## src/rtl/mem_arbiter.sv

```systemverilog
`default_nettype none
// ============================================================================
// Module      : mem_arbiter
// Description : Instruction/data arbiter for a single-port memory with
//               anti-starvation of the fetch port.
// Revision    : 1.0 - initial release
// ============================================================================
module mem_arbiter #(
    parameter int ADDR_W     = 32,
    parameter int DATA_W     = 32,
    parameter int STARVE_MAX = 4
) (
    input  logic              clk,
    input  logic              rst,
    input  logic              if_req,
    input  logic [ADDR_W-1:0] if_addr,
    output logic              if_gnt,
    output logic              if_rvalid,
    output logic [DATA_W-1:0] if_rdata,
    input  logic              d_req,
    input  logic              d_we,
    input  logic [ADDR_W-1:0] d_addr,
    input  logic [DATA_W-1:0] d_wdata,
    output logic              d_gnt,
    output logic              d_rvalid,
    output logic [DATA_W-1:0] d_rdata,
    output logic              mem_req,
    output logic              mem_we,
    output logic [ADDR_W-1:0] mem_addr,
    output logic [DATA_W-1:0] mem_wdata,
    input  logic              mem_ack,
    input  logic [DATA_W-1:0] mem_rdata,
    output logic              stall_if,
    output logic              stall_mem
);

    localparam int STARVE_W = (STARVE_MAX < 1) ? 1 : $clog2(STARVE_MAX + 1);
    localparam logic [STARVE_W-1:0] STARVE_LIM = STARVE_W'(STARVE_MAX);

    localparam logic [1:0] IDLE   = 2'd0;
    localparam logic [1:0] I_BUSY = 2'd1;
    localparam logic [1:0] D_BUSY = 2'd2;
    localparam logic [1:0] RESP   = 2'd3;

    logic [1:0]          state_q,     state_d;
    logic [STARVE_W-1:0] starve_q,    starve_d;
    logic [ADDR_W-1:0]   addr_q,      addr_d;
    logic                we_q,        we_d;
    logic [DATA_W-1:0]   wdata_q,     wdata_d;
    logic                mem_req_q,   mem_req_d;
    logic                if_rvalid_q, if_rvalid_d;
    logic                d_rvalid_q,  d_rvalid_d;
    logic [DATA_W-1:0]   if_rdata_q,  if_rdata_d;
    logic [DATA_W-1:0]   d_rdata_q,   d_rdata_d;

    logic d_win;
    logic i_ack;
    logic d_ack;

    always_comb begin
        // Data side wins unless the fetch side has waited through STARVE_MAX data grants
        d_win  = d_req && (!if_req || (starve_q < STARVE_LIM));
        d_gnt  = !rst && (state_q == IDLE) && d_win;
        if_gnt = !rst && (state_q == IDLE) && !d_win && if_req;
        i_ack  = mem_ack && (state_q == I_BUSY);
        d_ack  = mem_ack && (state_q == D_BUSY);

        state_d     = state_q;
        starve_d    = starve_q;
        addr_d      = addr_q;
        we_d        = we_q;
        wdata_d     = wdata_q;
        mem_req_d   = (mem_req_q && !(i_ack || d_ack)) || if_gnt || d_gnt;
        if_rvalid_d = i_ack;
        d_rvalid_d  = d_ack;
        if_rdata_d  = i_ack ? mem_rdata : if_rdata_q;
        d_rdata_d   = (d_ack && !we_q) ? mem_rdata : d_rdata_q;

        case (state_q)
            IDLE: begin
                if (d_gnt) begin
                    state_d = D_BUSY;
                    addr_d  = d_addr;
                    we_d    = d_we;
                    wdata_d = d_wdata;
                    if (if_req && (starve_q != STARVE_LIM)) begin
                        starve_d = starve_q + STARVE_W'(1);
                    end
                end else if (if_gnt) begin
                    state_d  = I_BUSY;
                    addr_d   = if_addr;
                    we_d     = 1'b0;
                    wdata_d  = '0;
                    starve_d = '0;
                end
            end
            I_BUSY, D_BUSY: begin
                if (mem_ack) begin
                    state_d = RESP;
                end
            end
            default: begin
                state_d = IDLE;
            end
        endcase
    end

    always_ff @(posedge clk) begin
        if (rst) begin
            state_q     <= IDLE;
            starve_q    <= '0;
            addr_q      <= '0;
            we_q        <= 1'b0;
            wdata_q     <= '0;
            mem_req_q   <= 1'b0;
            if_rvalid_q <= 1'b0;
            d_rvalid_q  <= 1'b0;
            if_rdata_q  <= '0;
            d_rdata_q   <= '0;
        end else begin
            state_q     <= state_d;
            starve_q    <= starve_d;
            addr_q      <= addr_d;
            we_q        <= we_d;
            wdata_q     <= wdata_d;
            mem_req_q   <= mem_req_d;
            if_rvalid_q <= if_rvalid_d;
            d_rvalid_q  <= d_rvalid_d;
            if_rdata_q  <= if_rdata_d;
            d_rdata_q   <= d_rdata_d;
        end
    end

    assign mem_req   = mem_req_q;
    assign mem_we    = we_q;
    assign mem_addr  = addr_q;
    assign mem_wdata = wdata_q;
    assign if_rvalid = if_rvalid_q;
    assign d_rvalid  = d_rvalid_q;
    assign if_rdata  = if_rdata_q;
    assign d_rdata   = d_rdata_q;
    assign stall_if  = if_req & ~if_rvalid_q;
    assign stall_mem = d_req & ~d_rvalid_q;

endmodule
`default_nettype wire

```

## config.mk

```make
export PLATFORM = asap7
export DESIGN_NAME = mem_arbiter
export DESIGN_NICKNAME = d
export VERILOG_FILES = /design/src/rtl/mem_arbiter.sv
export SDC_FILE = /design/constraint.sdc
export NUM_CORES = 1
export LEC_CHECK = 0
export ABC_CLOCK_PERIOD_IN_PS = 505
export BUFFER_PORTS_ARGS = -buffer_cell BUFx2_ASAP7_75t_R
export CORE_MARGIN = 1.5
export CORE_UTILIZATION = 55
export CORNER = BC
export DETAILED_ROUTE_END_ITERATION = 8
export PLACE_DENSITY = 0.88
export SETUP_SLACK_MARGIN = 2.0
export SLEW_MARGIN = 40
export SYNTH_ARGS = -nofsm -noshare
export SYNTH_HDL_FRONTEND = slang
export SYNTH_SLANG_ARGS = --single-unit
```

## constraint.sdc

```tcl
# times in ps, capacitances in fF
create_clock -name clk -period 505 [get_ports clk]
set_input_delay 50.5 -clock clk [delete_from_list [all_inputs] [get_ports clk]]
set_output_delay 50.5 -clock clk [all_outputs]
set_load 1 [all_outputs]
```

## asap7_excerpts/config.mk

```make
# Some lines of asap7/config.mk
# The design's config.mk overrides what is set with ?=.
export DONT_USE_CELLS          = *x1p*_ASAP7* *xp*_ASAP7*
export DONT_USE_CELLS          += SDF* ICG*
export MIN_ROUTING_LAYER       ?= M2
export MIN_CLK_ROUTING_LAYER   ?= M4
export MAX_ROUTING_LAYER       ?= M7
```

## asap7_excerpts/tech.lef

```lef
# Some lines of asap7/lef/asap7_tech_1x_201209.lef
LAYER M2
  TYPE ROUTING ;
  DIRECTION HORIZONTAL ;
  WIDTH 0.018 ;
  PITCH 0.045 0.036 ;
END M2
LAYER M3
  TYPE ROUTING ;
  DIRECTION VERTICAL ;
  PITCH 0.036 ;
  WIDTH 0.018 ;
END M3
LAYER M4
  TYPE ROUTING ;
  DIRECTION HORIZONTAL ;
  PITCH 0.048 ;
  WIDTH 0.024 ;
END M4
LAYER M5
  TYPE ROUTING ;
  DIRECTION VERTICAL ;
  PITCH 0.048 ;
  WIDTH 0.024 ;
END M5
LAYER M6
  TYPE ROUTING ;
  DIRECTION HORIZONTAL ;
  PITCH 0.064 ;
  WIDTH 0.032 ;
END M6
LAYER M7
  TYPE ROUTING ;
  DIRECTION VERTICAL ;
  PITCH 0.064 ;
  WIDTH 0.032 ;
  TYPE ROUTING ;
  DIRECTION VERTICAL ;
END M7
# Some lines of asap7/lef/asap7sc7p5t_28_R_1x_220121a.lef
SITE asap7sc7p5t
  CLASS CORE ;
  SIZE 0.054 BY 0.270 ;
END asap7sc7p5t
```

## asap7_excerpts/setRC.tcl

```tcl
# Some lines of asap7/setRC.tcl
# kohm/um and fF/um, for estimates until the routed wires are extracted.
set_layer_rc -layer M2 -resistance 4.62311E-02 -capacitance 1.84542E-01
set_layer_rc -layer M3 -resistance 3.63251E-02 -capacitance 1.53955E-01
set_layer_rc -layer M4 -resistance 2.03083E-02 -capacitance 1.89434E-01
set_layer_rc -layer M5 -resistance 1.93005E-02 -capacitance 1.71593E-01
set_layer_rc -layer M6 -resistance 1.18619E-02 -capacitance 1.76146E-01
set_layer_rc -layer M7 -resistance 1.25311E-02 -capacitance 1.47030E-01
set_wire_rc -signal -resistance 3.23151E-02 -capacitance 1.73323E-01
set_wire_rc -clock -resistance 5.13971E-02 -capacitance 1.44549E-01
```

## asap7_excerpts/cells.lib

```liberty
/* Parts of the Liberty data used for synthesis and timing (excerpt, values as in the source). It
   holds, for a selection of cell families, the type with the most total area after synthesis of the
   first run. Some cells of the worst setup path after synthesis of the first run are included.
   Delay tables are given for some arcs of that path, cut to the rows and columns near its slews and
   loads. All files have the units and conditions of the first. Everything else is left out. */
/* asap7/lib/NLDM/asap7sc7p5t_INVBUF_RVT_FF_nldm_220122.lib.gz */
library (asap7sc7p5t_INVBUF_RVT_FF_nldm_211120) {
  delay_model : table_lookup;
  capacitive_load_unit (1,ff);
  leakage_power_unit : "1pW";
  time_unit : "1ps";
  voltage_unit : "1V";
  nom_temperature : 0;
  nom_voltage : 0.77;
  operating_conditions (PVT_0P77V_0C) {
    process : 1;
    temperature : 0;
    voltage : 0.77;
  }
  lu_table_template (delay_template_7x7_x1) {
    variable_1 : input_net_transition;
    variable_2 : total_output_net_capacitance;
  }
  cell (BUFx3_ASAP7_75t_R) {
    area : 0.08748;
    pin (Y) {
      direction : output;
      function : "A";
      max_capacitance : 92.16;
      timing () {
        related_pin : "A";
        timing_sense : positive_unate;
        timing_type : combinational;
        cell_rise (delay_template_7x7_x1) {
          index_1 ("10, 20, 40");
          index_2 ("5.76, 11.52");
          values ( \
            "17.6644, 22.9715", \
            "20.3944, 25.6585", \
            "24.0605, 29.4169" \
          );
        }
      }
    }
    pin (A) {
      direction : input;
      capacitance : 0.693513;
    }
  }
  cell (INVx1_ASAP7_75t_R) {
    area : 0.04374;
    leakage_power () {
      value : 32.6162;
    }
    pin (Y) {
      direction : output;
      function : "!A";
      max_capacitance : 46.08;
      timing () {
        related_pin : "A";
        timing_sense : negative_unate;
        timing_type : combinational;
        cell_rise (delay_template_7x7_x1) {
          index_1 ("5, 10, 20");
          index_2 ("0.72, 1.44");
          values ( \
            "5.14806, 7.10554", \
            "6.61307, 8.77241", \
            "8.68634, 11.5546" \
          );
        }
      }
    }
    pin (A) {
      direction : input;
      capacitance : 0.683716;
    }
  }
}
/* asap7/lib/NLDM/asap7sc7p5t_OA_RVT_FF_nldm_211120.lib.gz */
library (asap7sc7p5t_OA_RVT_FF_nldm_211120) {
  lu_table_template (delay_template_7x7_x1) {
    variable_1 : input_net_transition;
    variable_2 : total_output_net_capacitance;
  }
  cell (OA21x2_ASAP7_75t_R) {
    area : 0.10206;
    leakage_power () {
      value : 118.393;
    }
    pin (Y) {
      direction : output;
      function : "(A1 * B) + (A2 * B)";
      max_capacitance : 92.16;
      timing () {
        related_pin : "A2";
        timing_sense : positive_unate;
        timing_type : combinational;
        cell_rise (delay_template_7x7_x1) {
          index_1 ("5, 10");
          index_2 ("2.88, 5.76");
          values ( \
            "17.7537, 22.1247", \
            "19.1316, 23.4977" \
          );
        }
      }
    }
    pin (A1) {
      direction : input;
      capacitance : 0.618357;
    }
    pin (A2) {
      direction : input;
      capacitance : 0.64849;
    }
    pin (B) {
      direction : input;
      capacitance : 0.636321;
    }
  }
}
/* asap7/lib/NLDM/asap7sc7p5t_SIMPLE_RVT_FF_nldm_211120.lib.gz */
library (asap7sc7p5t_SIMPLE_RVT_FF_nldm_250407) {
  lu_table_template (delay_template_7x7) {
    variable_1 : input_net_transition;
    variable_2 : total_output_net_capacitance;
  }
  cell (NOR2x1_ASAP7_75t_R) {
    area : 0.08748;
    pin (Y) {
      direction : output;
      function : "(!A * !B)";
      max_capacitance : 46.08;
      timing () {
        related_pin : "A";
        timing_sense : negative_unate;
        timing_type : combinational;
        cell_fall (delay_template_7x7) {
          index_1 ("10, 20");
          index_2 ("0.72, 1.44");
          values ( \
            "8.47459, 10.2766", \
            "10.7685, 13.0528" \
          );
        }
      }
    }
    pin (A) {
      direction : input;
      capacitance : 1.08944;
    }
    pin (B) {
      direction : input;
      capacitance : 1.10419;
    }
  }
}
/* asap7/lib/NLDM/asap7sc7p5t_SEQ_RVT_FF_nldm_220123.lib */
library (asap7sc7p5t_SEQ_RVT_FF_nldm_220123) {
  cell (DFFHQNx1_ASAP7_75t_R) {
    area : 0.2916;
    leakage_power () {
      value : 150.698;
    }
    pin (QN) {
      direction : output;
      function : "IQN";
      max_capacitance : 46.08;
    }
    pin (CLK) {
      direction : input;
      capacitance : 0.52201;
    }
    pin (D) {
      direction : input;
      capacitance : 0.62135;
    }
    ff (IQN,IQNN) {
      clocked_on : "CLK";
      next_state : "!D";
    }
  }
}
```

======== Yosys cells after proc, flatten, opt, wreduce, memory -nomap -nowiden ========
Cells that the tools add are included.
cells by class
  eq/ne operators ......................... 6
  add/sub/neg operators ................... 1
  reductions and logical operators ........ 25
  muxes and demuxes ....................... 13
  magnitude comparators ................... 1
  bitwise logic cells ..................... 4
operators by type and width
  cell                                                             number
  32-bit two-way mux                                               4
  1-bit logical AND                                                10
  3-bit two-way mux                                                3
  2-bit two-way mux                                                3
  3-bit != test, second input constant                             2
  1-bit zero test                                                  5
  1-bit logical OR                                                 4
  2-bit one-hot mux with 2 select lines                            1
  2-bit AND reduction                                              2
  3-bit by 1-bit adder with 3-bit output, second input constant    1
  3-bit less-than comparator, second input constant                1
  3-bit AND reduction                                              1
  1-bit AND                                                        2
  2-bit by 1-bit == test with 1-bit output, second input constant  1
  2-bit == test, second input constant                             1
  2-bit zero test                                                  1
  1-bit two-way mux                                                2
  2-bit by 1-bit != test with 1-bit output, second input constant  1
  2-bit != test, second input constant                             1
  1-bit NOT                                                        2
  2-bit nonzero test                                               1
  2-bit OR reduction                                               1
storage, ports and cells
  flip-flop bits (word level) ............. 137
  output and inout bits ................... 136
  input port bits ......................... 134

======== Depth between registers and ports, before layout ========
Gate-level depths: netlist of the first run.
  depth after elaboration ................. 9
  mapped depth ............................ 7
  depth with buffers taken out ............ 4

======== Worst setup path after synthesis of the first run ========
Ideal clock, no wire load.
  path type ............................... input port to output port
  start ................................... input if_req
  end ..................................... output if_gnt
  cell stages on the path ................. 5
  arrival ................................. 125.4 ps
  buffers on the path ..................... 2
  data required time ...................... 454.5 ps
  path slack .............................. 329.1 ps
  path through ............................ INVx1 > OA21x2 > BUFx3 > BUFx3 > NOR2x1
between the ends
  longest elaborated chain between the ends .. 6
ends and longest elaborated chain
  element              line  RTL
  from (decl)          15    input logic if_req,
  1-bit zero test      62    d_win = d_req && (!if_req || (starve_q < STARVE_LIM));
  1-bit logical OR     62
  1-bit logical AND    62
  1-bit zero test      64    if_gnt = !rst && (state_q == IDLE) && !d_win && if_req;
  1-bit logical AND    64
  1-bit logical AND *  64
  to (decl)            17    output logic if_gnt,
Every way passes the cells marked *; elsewhere a longest branch is shown, timed or not.

======== Worst setup path in the final report of the first run ========
  start ................................... register state_q[1]
  end ..................................... output d_gnt
between the ends
  longest elaborated chain between the ends .. 3
ends and longest elaborated chain
  element                          line  RTL
  from (decl)                      45    logic [1:0] state_q, state_d;
  from (signal assigned)           121   state_q <= state_d;
  2-bit zero test                  63    d_gnt = !rst && (state_q == IDLE) && d_win;
  1-bit logical AND (2 in series)  63
  to (decl)                        24    output logic d_gnt,
No other way between the ends.

======== Cells and area after synthesis of the first run, for the excerpt's cell types ========
cells by type
  cell              number  area (µm²)
  DFFHQNx1          137     39.949
  OA21x2            74      7.552
  INVx1             138     6.036
  BUFx3             14      1.225
  NOR2x1            5       0.437
  other types (24)  332     36.275
  total             700     91.475

======== Worst setup path after synthesis of the first run, arc by arc ========
Ideal clock, no wire load.
start of the path
  path type ............................... input port to output port
  input arrival ........................... 50.5 ps
arcs
  cell    timing arc  transitions  input transition (ps)  output load (fF)  cell delay (ps)  arrival at the output (ps)
  INVx1   A->Y        fall->rise   0.0                    1.30              5.1              55.6
  OA21x2  A2->Y       rise->rise   8.6                    3.58              19.8             75.4
  BUFx3   A->Y        rise->rise   15.0                   6.35              19.6             95.0
  BUFx3   A->Y        rise->rise   15.9                   6.34              19.8             114.8
  NOR2x1  A->Y        rise->fall   15.9                   1.00              10.6             125.4
at the end point
  arrival ................................. 125.4 ps
  data required time ...................... 454.5 ps
  path slack .............................. 329.1 ps

==> run metrics, run 1 <==
P_sw=0.299 mW; clock transition at the registers of the reported paths=11 ps; arrival time of data at the critical path endpoint=310 ps; Total Die Area=253 µm²; core region area=163 µm²; total DRC errors in the routed layout=0; vias in the first global route=6,518; Synth Register Bits=137; total grt overflow=0; number of buffers added to fix hold violations after cts=0; final antenna-violating net count=0; post-layout power=1.23 mW; largest clock skew in the final design=4.71 ps; leakage power=73.7 nW; P&R area growth vs syn=27.1%; routed wire length=2.21 mm; clock tree buffer depth=2; worst-margin pin slew=180 ps; Final Hold Violating Endpoints=0; CTS H-tree lvls=4; count of warnings emitted by yosys=1; buffer type at the clock tree root=BUFx4; unrepaired setup endpoints after global routing=false; top-level I/O count=270; cell-internal power=0.928 mW; die span in x=15.9 µm; final weighted congestion of routability-driven global placement=0.569; biggest area contributors in the synthesized netlist=DFFHQNx1 44%, OA21x2 8.3%, OA211x2 8.2%; antenna diode count=0; timing-limited maximum frequency=2.77 GHz; Max-Cap Viols=0; global-route wire length before repair=3.30 mm; footprint of the multi-input gates=39.7 µm²; number of buffers added by the clock tree synthesis step=17; Fillers=817; category of the worst setup path capture point=output pin; port bufs=269; average via count per standard cell=6.79; critical path startpoint category=flip-flop; remaining max-slew budget at the tightest pin=43.9%; initial core utilization=56.1%; Hold WC Path Type=in -> reg; part of the power in combinational logic=19.6%; Critical Path Fanout Max=46; proportion of netlist area held by the largest area contributor=43.7%; Final Cycle Share=71.4%; vertical die dimension=15.9 µm; Setup Viol. Count Final=0; fraction of power spent switching nets=24.4%; Mapped Nets=834; router iterations before antenna repair=4; postcts setup bufs=0; Seq/Total Area, Yosys=43.7%; HPWL reported at the end of detailed placement=1.63 mm; cts repair resizes=0; cell type contributing the most total cell area after synthesis=DFFHQNx1; number of nets in the final layout=1,070; Total Neg Setup Slack=0 ps; pin count of the biggest net entering global routing=70; via total after detailed routing=7,077; number of pins with negative max-slew slack in the final report=0; FP Rows=47; CP required=455 ps; post-synthesis instance area=91.5 µm²; total clock sinks=137; Period minus WS final=360 ps; average wire length per cell after detail routing=2.12 µm; fraction of power consumed by the clock network=41.2%; number of design-rule violations left by the first detailed-router iteration=150; Power per Cell Area=10,600 nW/µm²; fraction of power consumed by sequential logic=39.2%; highest ir drop seen on vdd=3060 µV; status=finished clean; total routing resource utilization after global routing=10.4%; number of standard cells after synthesis=700; TritonCTS clock tree=done; FF/Latch Area=39.9 µm²; ratio of cells with drive above 1 in the final layout=55.3%; Avg Synthesized Cell Area=0.131 µm²; kind of critical path=reg -> out; later-pin clock latency in the skew report=62 ps; count of distinct cell types in the synthesized netlist=29
## metal layers
layer	vias up	wire (µm)	part of all wire (%)	GRT usage, %
M1	2804	-	-	-
M3	593	910	41	17.7
M7	-	0	0	0
M2	3503	727	33	21.0
M6	0	0	0	0
M4	177	365	17	7.40
M5	0	205	9.3	5.44
## worst max-delay path, cell delays in order (launching register included)
cell      delay, ps
DFFHQNx1         64
NAND2x1          39
NOR2x1           43
BUFx3            43
AND2x2           32
BUFx2            15
## cell type report
cell class | count | area share (%)
inverters | 140 | 5.33
flip-flops and latches | 137 | 34.4
multi-input cells | 362 | 34.1
clock buffers | 27 | 5.10
clock inverters | 5 | 0.339
repair buffers | 278 | 18.4
well taps | 94 | 2.36
## cell families after synthesis
group / count (synthesis) / synth area share, %
AO/OA/AOI/OAI: 210 / 28.3
XOR/XNOR: 1 / 0.175
buffers and inverters: 201 / 13.0
flip-flops: 137 / 43.7
AND/OR/NAND/NOR: 151 / 14.9
## synthesized netlist by cell type
cell,count
AND5x1,2
INVx1,138
NOR3x1,1
INVx4,1
OA21x2,74
INVx2,1
BUFx4f,2
XNOR2x2,1
NAND2x1,66
AO21x1,10
BUFx12f,4
NOR2x1,5
OR3x1,2
AND4x2,6
DFFHQNx1,137
BUFx6f,3
AND3x1,28
OA211x2,64
OAI21x1,1
AOI21x1,1
OR3x2,1
OR2x2,1
OR5x1,1
OR4x2,1
AO32x1,33
BUFx2,38
BUFx3,14
OA31x2,27
AND2x2,37
## layout by cell type (no fill, tap or decap), drive strengths merged, types with 6 or more instances in the layout
cell type and n:
OA31 27, INV 145, OA211 64, OA21 74, AND3 28, AND4 6
NAND2 66, DFFHQN 137, AO21 10, AND2 37, BUF 305, AO32 33
## power by group through the flow
stage	Clock [mW]	Sequential, mW	Combinational, mW
2_1_floorplan	0	0.489	0.176
3_3_place_gp	0	0.492	0.237
3_5_place_dp	0	0.493	0.240
4_1_cts	0.509	0.481	0.241
5_1_grt	0.523	0.482	0.252
6_report	0.506	0.481	0.241
## final timing paths
path | startpoint | endpoint | slack [ps] | cells past startpoint
setup reg to reg | state_q[0] | mem_addr[5] | 241 | 5
setup / recovery | state_q[1] | d_gnt | 145 | 5
hold / removal | mem_ack | d_rvalid | 4 | 2
hold reg to reg | starve_q[0] | starve_q[2] | 52 | 2
## registers in the layout (all words and copies together), names as in the netlist
name	cells
d_rdata	32
starve_q	3
mem_wdata	32
mem_we	1
if_rdata	32
state_q	2
mem_addr	32
d_rvalid	1
mem_req	1
if_rvalid	1
## metrics by stage
| step | setup WS, ps | cell area (µm²) | util, % | instances | hold WS (ps) |
|---|---|---|---|---|---|
| after floorplan | 329 | 91.5 | - | 700 | 49.9 |
| after global placement | 208 | 108 | 66.5 | 1005 | 52.8 |
| after detailed placement | 212 | 110 | 67.4 | 1011 | 54.1 |
| after CTS | 146 | 116 | 71.3 | 1043 | 2.55 |
| after global routing | 130 | 116 | 71.3 | 1043 | 0.939 |
| final | 145 | 116 | 71.3 | 1043 | 4.39 |
Note: power is estimated with default switching activity, not from simulation.
==> run 2, diff against run 1 <==
ABC_CLOCK_PERIOD_IN_PS = 295   (was 505)
CORE_UTILIZATION = 46   (was 55)
PLACE_DENSITY = 0.78   (was 0.88)
clock period = 295 ps   (was 505 ps; I/O delays follow)
==> run 2 against run 1 <==
  * Die area is 16% higher
  * Cell count rose by 16%
  * Sequential power increased by 71%
  * Global-route usage is 0.29 points lower
  * Flip-flop and latch count unchanged
  * First-iteration DRC count rose by 19%
  * Worst hold slack worse by 2.3 ps
  * Non-clock buffer count rose by 165
  * Critical endpoint unchanged
  * Highest routed layer unchanged
==> run metrics, run 2 (synthesized netlist as in run 1, its figures left out) <==
worst flop-to-flop path endpoint=mem_addr[4]; clock tree buffer depth=2; critical path startpoint category=flip-flop; Total Neg Setup Slack=0 ps; Worst Path Buf+Inv=2; clock transition at the registers of the reported paths=12 ps; Setup Viol. Count Final=0; kind of critical path=reg -> out; worst reg2reg startpoint=state_q[1]; postcts setup bufs=0; total clock sinks=137; Final Cycle Share=93.3%; die span in x=17.1 µm; average via count per standard cell=6.55; pin count of the biggest net entering global routing=56; largest clock skew in the final design=3.21 ps; antenna diode count=0; core region area=193 µm²; final antenna-violating net count=0; vias in the first global route=7,524; FP Rows=51; total routed wire length on the M2 layer=898 µm; total grt overflow=0; Min Hold Slack=2.11 ps; placed cell count=1,026; CP required=266 ps; dominant delay contributor by cell family on the critical path=simple AND/OR/NAND/NOR gates; final setup slack of the worst path=19.7 ps; Critical Path Fanout Max=44; later-pin clock latency in the skew report=61 ps; highest cell delay on the worst timing path=62 ps; HPWL reported at the end of detailed placement=1.69 mm; vertical die dimension=17.1 µm; router iterations before antenna repair=4; TritonCTS clock tree=done; final weighted congestion of routability-driven global placement=0.560; unrepaired setup endpoints after global routing=false; worst-margin pin slew=101 ps; FF-to-FF path depth=5; cell breakdown of the critical path=NAND2x2, NOR2x1, BUFx3, AND2x2, BUFx2; CTS H-tree lvls=4; Total Die Area=292 µm²; detailed-routed wire length on M3=1.13 mm; number of pins with negative max-slew slack in the final report=0; routed wire length=2.54 mm; number of buffers added by the clock tree synthesis step=17; total DRC errors in the routed layout=0; Final Hold Violating Endpoints=0; arrival time of data at the critical path endpoint=246 ps; Power per Cell Area=16,700 nW/µm²; status=finished clean; origin of the worst min-delay path=mem_rdata[20]; top-level I/O count=270; Detail Route M4 WL=353 µm; ratio of cells with drive above 1 in the final layout=62.2%; number of design-rule violations left by the first detailed-router iteration=179; worst hold endpoint=d_rdata[20]; final non-filler cell total=1,215; Max-Cap Viols=0; highest metal layer with signal wires=M5; leading cell type in the layout, fill and taps excluded=BUFx2; buffer type at the clock tree root=BUFx4; highest ir drop seen on vdd=5600 µV; global-route wire length before repair=3.87 mm; Period minus WS final=275 ps; post-placement worst setup slack=67.8 ps; timing-limited maximum frequency=3.63 GHz; via total after detailed routing=7,958; average wire length per cell after detail routing=2.09 µm; cell with the biggest individual delay on the critical path=DFFHQNx2; number of nets in the final layout=1,235; category of the worst setup path capture point=output pin; post-layout power=2.14 mW; total routing resource utilization after global routing=10.1%; commonest non-fill, non-tap cells in the layout=428 x BUFx2, 137 x INVx1, 135 x DFFHQNx1; worst hold path stage count=3; port bufs=269; Hold WC Path Type=in -> reg; remaining max-slew budget at the tightest pin=68.5%; Reg2Reg Setup Slack=74 ps; leakage power=80.2 nW; P&R area growth vs syn=39.7%; initial core utilization=47.3%
[run 2: cell count changes in the layout (fill, tap and decap cells not counted), moves of 2 or more]
cell      before  now
BUFx2        269  428
BUFx3          2   10
BUFx12         1    5
BUFx4f         5    1
BUFx6f         3    6
BUFx12f        2    0
BUFx16f        2    0
BUFx24         4    2
DFFHQNx1     137  135
DFFHQNx2       0    2
INVx3          4    2
[run 2: area by class of cell]
cell class | instances | area (µm²)
multi-input cells | 362 | 39.7
repair buffers | 443 | 32.9
clock buffers | 26 | 5.60
inverters | 140 | 6.20
flip-flops and latches | 137 | 40.0
well taps | 102 | 2.97
clock inverters | 5 | 0.467
fillers | 890 | 65.6
[run 2: worst max-delay path by stage]
stage	startpoint	cells after the start	to	slack, ps
floorplan	state_q[0]	7	d_rdata[10]	123
global placement	state_q[1]	5	mem_wdata[7]	70
detailed placement	state_q[1]	5	mem_wdata[6]	68
CTS	state_q[0]	5	d_gnt	3
global route	state_q[1]	5	d_gnt	7
finish	state_q[1]	5	d_gnt	20
[run 2: power breakdown]
group | internal, mW | switching [mW] | leakage [nW]
Sequential | 0.791 | 0.0325 | 22.5
Combinational | 0.262 | 0.207 | 52.0
Clock | 0.546 | 0.298 | 5.75
Total | 1.60 | 0.537 | 80.2
[run 2: layer usage]
metal,up-vias,track usage (%)
M6,0,0
M5,0,4.42
M3,619,18.5
M1,3133,-
M7,-,0
M2,4054,20.9
M4,152,5.79
[run 2: what timing repair did]
action	in CTS	in global routing
gates cloned	0	0
hold endpoints to repair	134	27
setup endpoints to repair	1	1
resized for setup	1	2
hold buffers	141	17
[run 2: stage by stage]
step	area [µm²]	util, %
2_1_floorplan	91.5	-
3_3_place_gp	110	57.0
3_5_place_dp	110	57.0
4_1_cts	126	65.4
5_1_grt	128	66.1
6_report	128	66.1
[run 2: worst min-delay path: stages]
cell	delay, ps
BUFx2	11
BUFx2	13
OA211x2	21
==> run 3, diff against run 2 <==
ABC_AREA = 1   (was default)
CORE_UTILIZATION = 47   (was 46)
PLACE_DENSITY = 0.79   (was 0.78)
==> run 3 against run 2 <==
  * Register-to-register slack lost 6 ps
  * Sequential share of layout area decreased by 2.5 points
  * Cell count is 9.4% higher
  * Maximum frequency is 2.4% lower
  * Worst hold slack lost 0.67 ps
  * Via count rose by 1.6%
  * Critical path type unchanged
  * Largest power group is now sequential cells
  * Highest routed layer unchanged
==> run metrics, run 3 <==
vias in the first global route=7,898; number of design-rule violations left by the first detailed-router iteration=168; Avg Synthesized Cell Area=0.126 µm²; count of warnings emitted by yosys=1; antenna diode count=0; via total after detailed routing=8,087; leakage power=77.6 nW; proportion of register bits with asynchronous set or reset after synthesis=0%; cell type contributing the most total cell area after synthesis=DFFHQNx1; total clock sinks=137; Total Die Area=310 µm²; status=finished clean; Final Hold Violating Endpoints=0; HPWL reported at the end of detailed placement=1.74 mm; Mapped Nets=930; later-pin clock latency in the skew report=61 ps; Total Neg Setup Slack=0 ps; timing-limited maximum frequency=3.54 GHz; count of distinct cell types in the synthesized netlist=23; arrival time of data at the critical path endpoint=253 ps; top post-synthesis cells by count=203 x INVx1, 137 x DFFHQNx1, 134 x AOI21x1; commonest non-fill, non-tap cells in the layout=440 x BUFx2, 203 x INVx1, 135 x DFFHQNx1; FP Rows=53; most frequent cell after synthesis=INVx1; ratio of cells with drive above 1 in the final layout=41.2%; worst reg2reg startpoint=state_q[0]; Hold WC Path Type=in -> reg; clock tree buffer depth=2; placed cell count=1,126; worst-margin pin slew=146 ps; total grt overflow=0; final non-filler cell total=1,329; post-synthesis instance area=100 µm²; number of buffers added by the clock tree synthesis step=17; top-level I/O count=270; total DRC errors in the routed layout=0; final antenna-violating net count=0; die span in x=17.6 µm; largest clock skew in the final design=3.72 ps; Reg2Reg Setup Slack=68 ps; core region area=209 µm²; pin count of the biggest net entering global routing=68; Power per Cell Area=17,100 nW/µm²; P&R area growth vs syn=38.8%; Top FF cell, synth=DFFHQNx1; number of pins with negative max-slew slack in the final report=0; Max-Cap Viols=0; average wire length per cell after detail routing=1.87 µm; leading cell type in the layout, fill and taps excluded=BUFx2; final weighted congestion of routability-driven global placement=0.533; global-route wire length before repair=3.84 mm; number of standard cells after synthesis=796; unrepaired setup endpoints after global routing=false; worst hold endpoint=mem_addr[25]; biggest area contributors in the synthesized netlist=DFFHQNx1 40%, AOI21x1 16%, OAI21x1 12%; router iterations before antenna repair=3; total routing resource utilization after global routing=9.65%; CTS H-tree lvls=4; worst flop-to-flop path endpoint=mem_addr[23]; Seq/Total Area, Yosys=39.9%; worst hold path stage count=5; Synth Register Bits=137; Period minus WS final=282 ps; CP required=266 ps; Setup Viol. Count Final=0; average via count per standard cell=6.09; Critical Path Fanout Max=35; vertical die dimension=17.6 µm; remaining max-slew budget at the tightest pin=54.3%; routed wire length=2.48 mm; category of the worst setup path capture point=output pin; Final Cycle Share=95.6%; worst setup path startpoint=state_q[0]; port bufs=269; clock transition at the registers of the reported paths=13 ps; origin of the worst min-delay path=d_addr[25]; Min Hold Slack=1.44 ps; critical path startpoint category=flip-flop; highest ir drop seen on vdd=4790 µV; proportion of netlist area held by the largest area contributor=39.9%; TritonCTS clock tree=done; initial core utilization=48.0%; FF-to-FF path depth=6; buffer type at the clock tree root=BUFx4; kind of critical path=reg -> out; number of nets in the final layout=1,344
## run 3: cell count changes in the layout (fill, tap and decap cells not counted), sizes merged, moves of 28 or more
cell	before	now
OAI21	1	103
OA211	64	0
AOI22	0	33
INV	145	213
AND2	37	3
NAND2	66	38
AO32	33	0
NOR2	5	40
AOI21	1	134
NOR3	1	32
OA21	74	4
## run 3: kinds of logic after synthesis
kind of cell    synth area share [%]
compound gates                  32.8
xor+xnor                       0.320
buf+inv                         13.7
flops                           39.9
simple gates                    13.3
## run 3: final cells by class
| cell class | count | area [µm²] |
|---|---|---|
| multi-input combinational | 396 | 46.7 |
| sequential | 137 | 40.0 |
| timing repair buffer | 453 | 33.8 |
| tap | 106 | 3.09 |
| clock buffer | 20 | 4.32 |
| clock inverter | 12 | 2.06 |
| fill | 1052 | 69.6 |
| inverter | 205 | 9.04 |
## run 3: per-layer routing
layer / share of wire [%] / global-route usage (%) / routed length (µm)
M2: 34 / 19.3 / 831
M3: 49 / 20.1 / 1200
M4: 9.6 / 3.29 / 239
M5: 8.2 / 4.34 / 204
M6: 0 / 0 / 0
M7: 0 / 0 / 0
## run 3: how the worst max path moves through the flow
stage	endpoint	slack, ps	cells after the start
4_1_cts	if_gnt	3	6
2_1_floorplan	mem_addr[1]	112	8
5_1_grt	d_gnt	6	5
3_3_place_gp	if_gnt	52	6
3_5_place_dp	if_gnt	51	6
6_report	d_gnt	13	5
## run 3: critical path, cell delays in order, from the launching register on
cell	delay (ps)
DFFHQNx2	58
NAND2x2	19
NOR2x2	13
NAND2x1	23
INVx4	26
BUFx2	31
## run 3: report_power, final
part	switching [mW]	total, mW	internal [mW]
Sequential	0.0520	0.896	0.844
Combinational	0.413	0.698	0.285
Clock	0.331	0.776	0.445
Total	0.796	2.37	1.58
## run 3: through the flow
step                      power, mW  worst slack (ps)  area (µm²)  util (%)
after floorplan                1.39               112         100         -
after global placement         1.56              51.6         120      57.4
after detailed placement       1.56              50.9         120      57.4
after CTS                      2.38              2.69         138      66.3
after global routing           2.44              5.63         139      66.6
final                          2.37              12.9         139      66.6
## run 3: timing repair
action | 4_1_cts | 5_1_grt
hold endpoints to repair | 131 | 4
setup buffers | 0 | 0
hold buffers | 166 | 4
gates resized for setup | 4 | 3
pin swaps | 0 | 0
endpoints found under the setup margin | 1 | 2
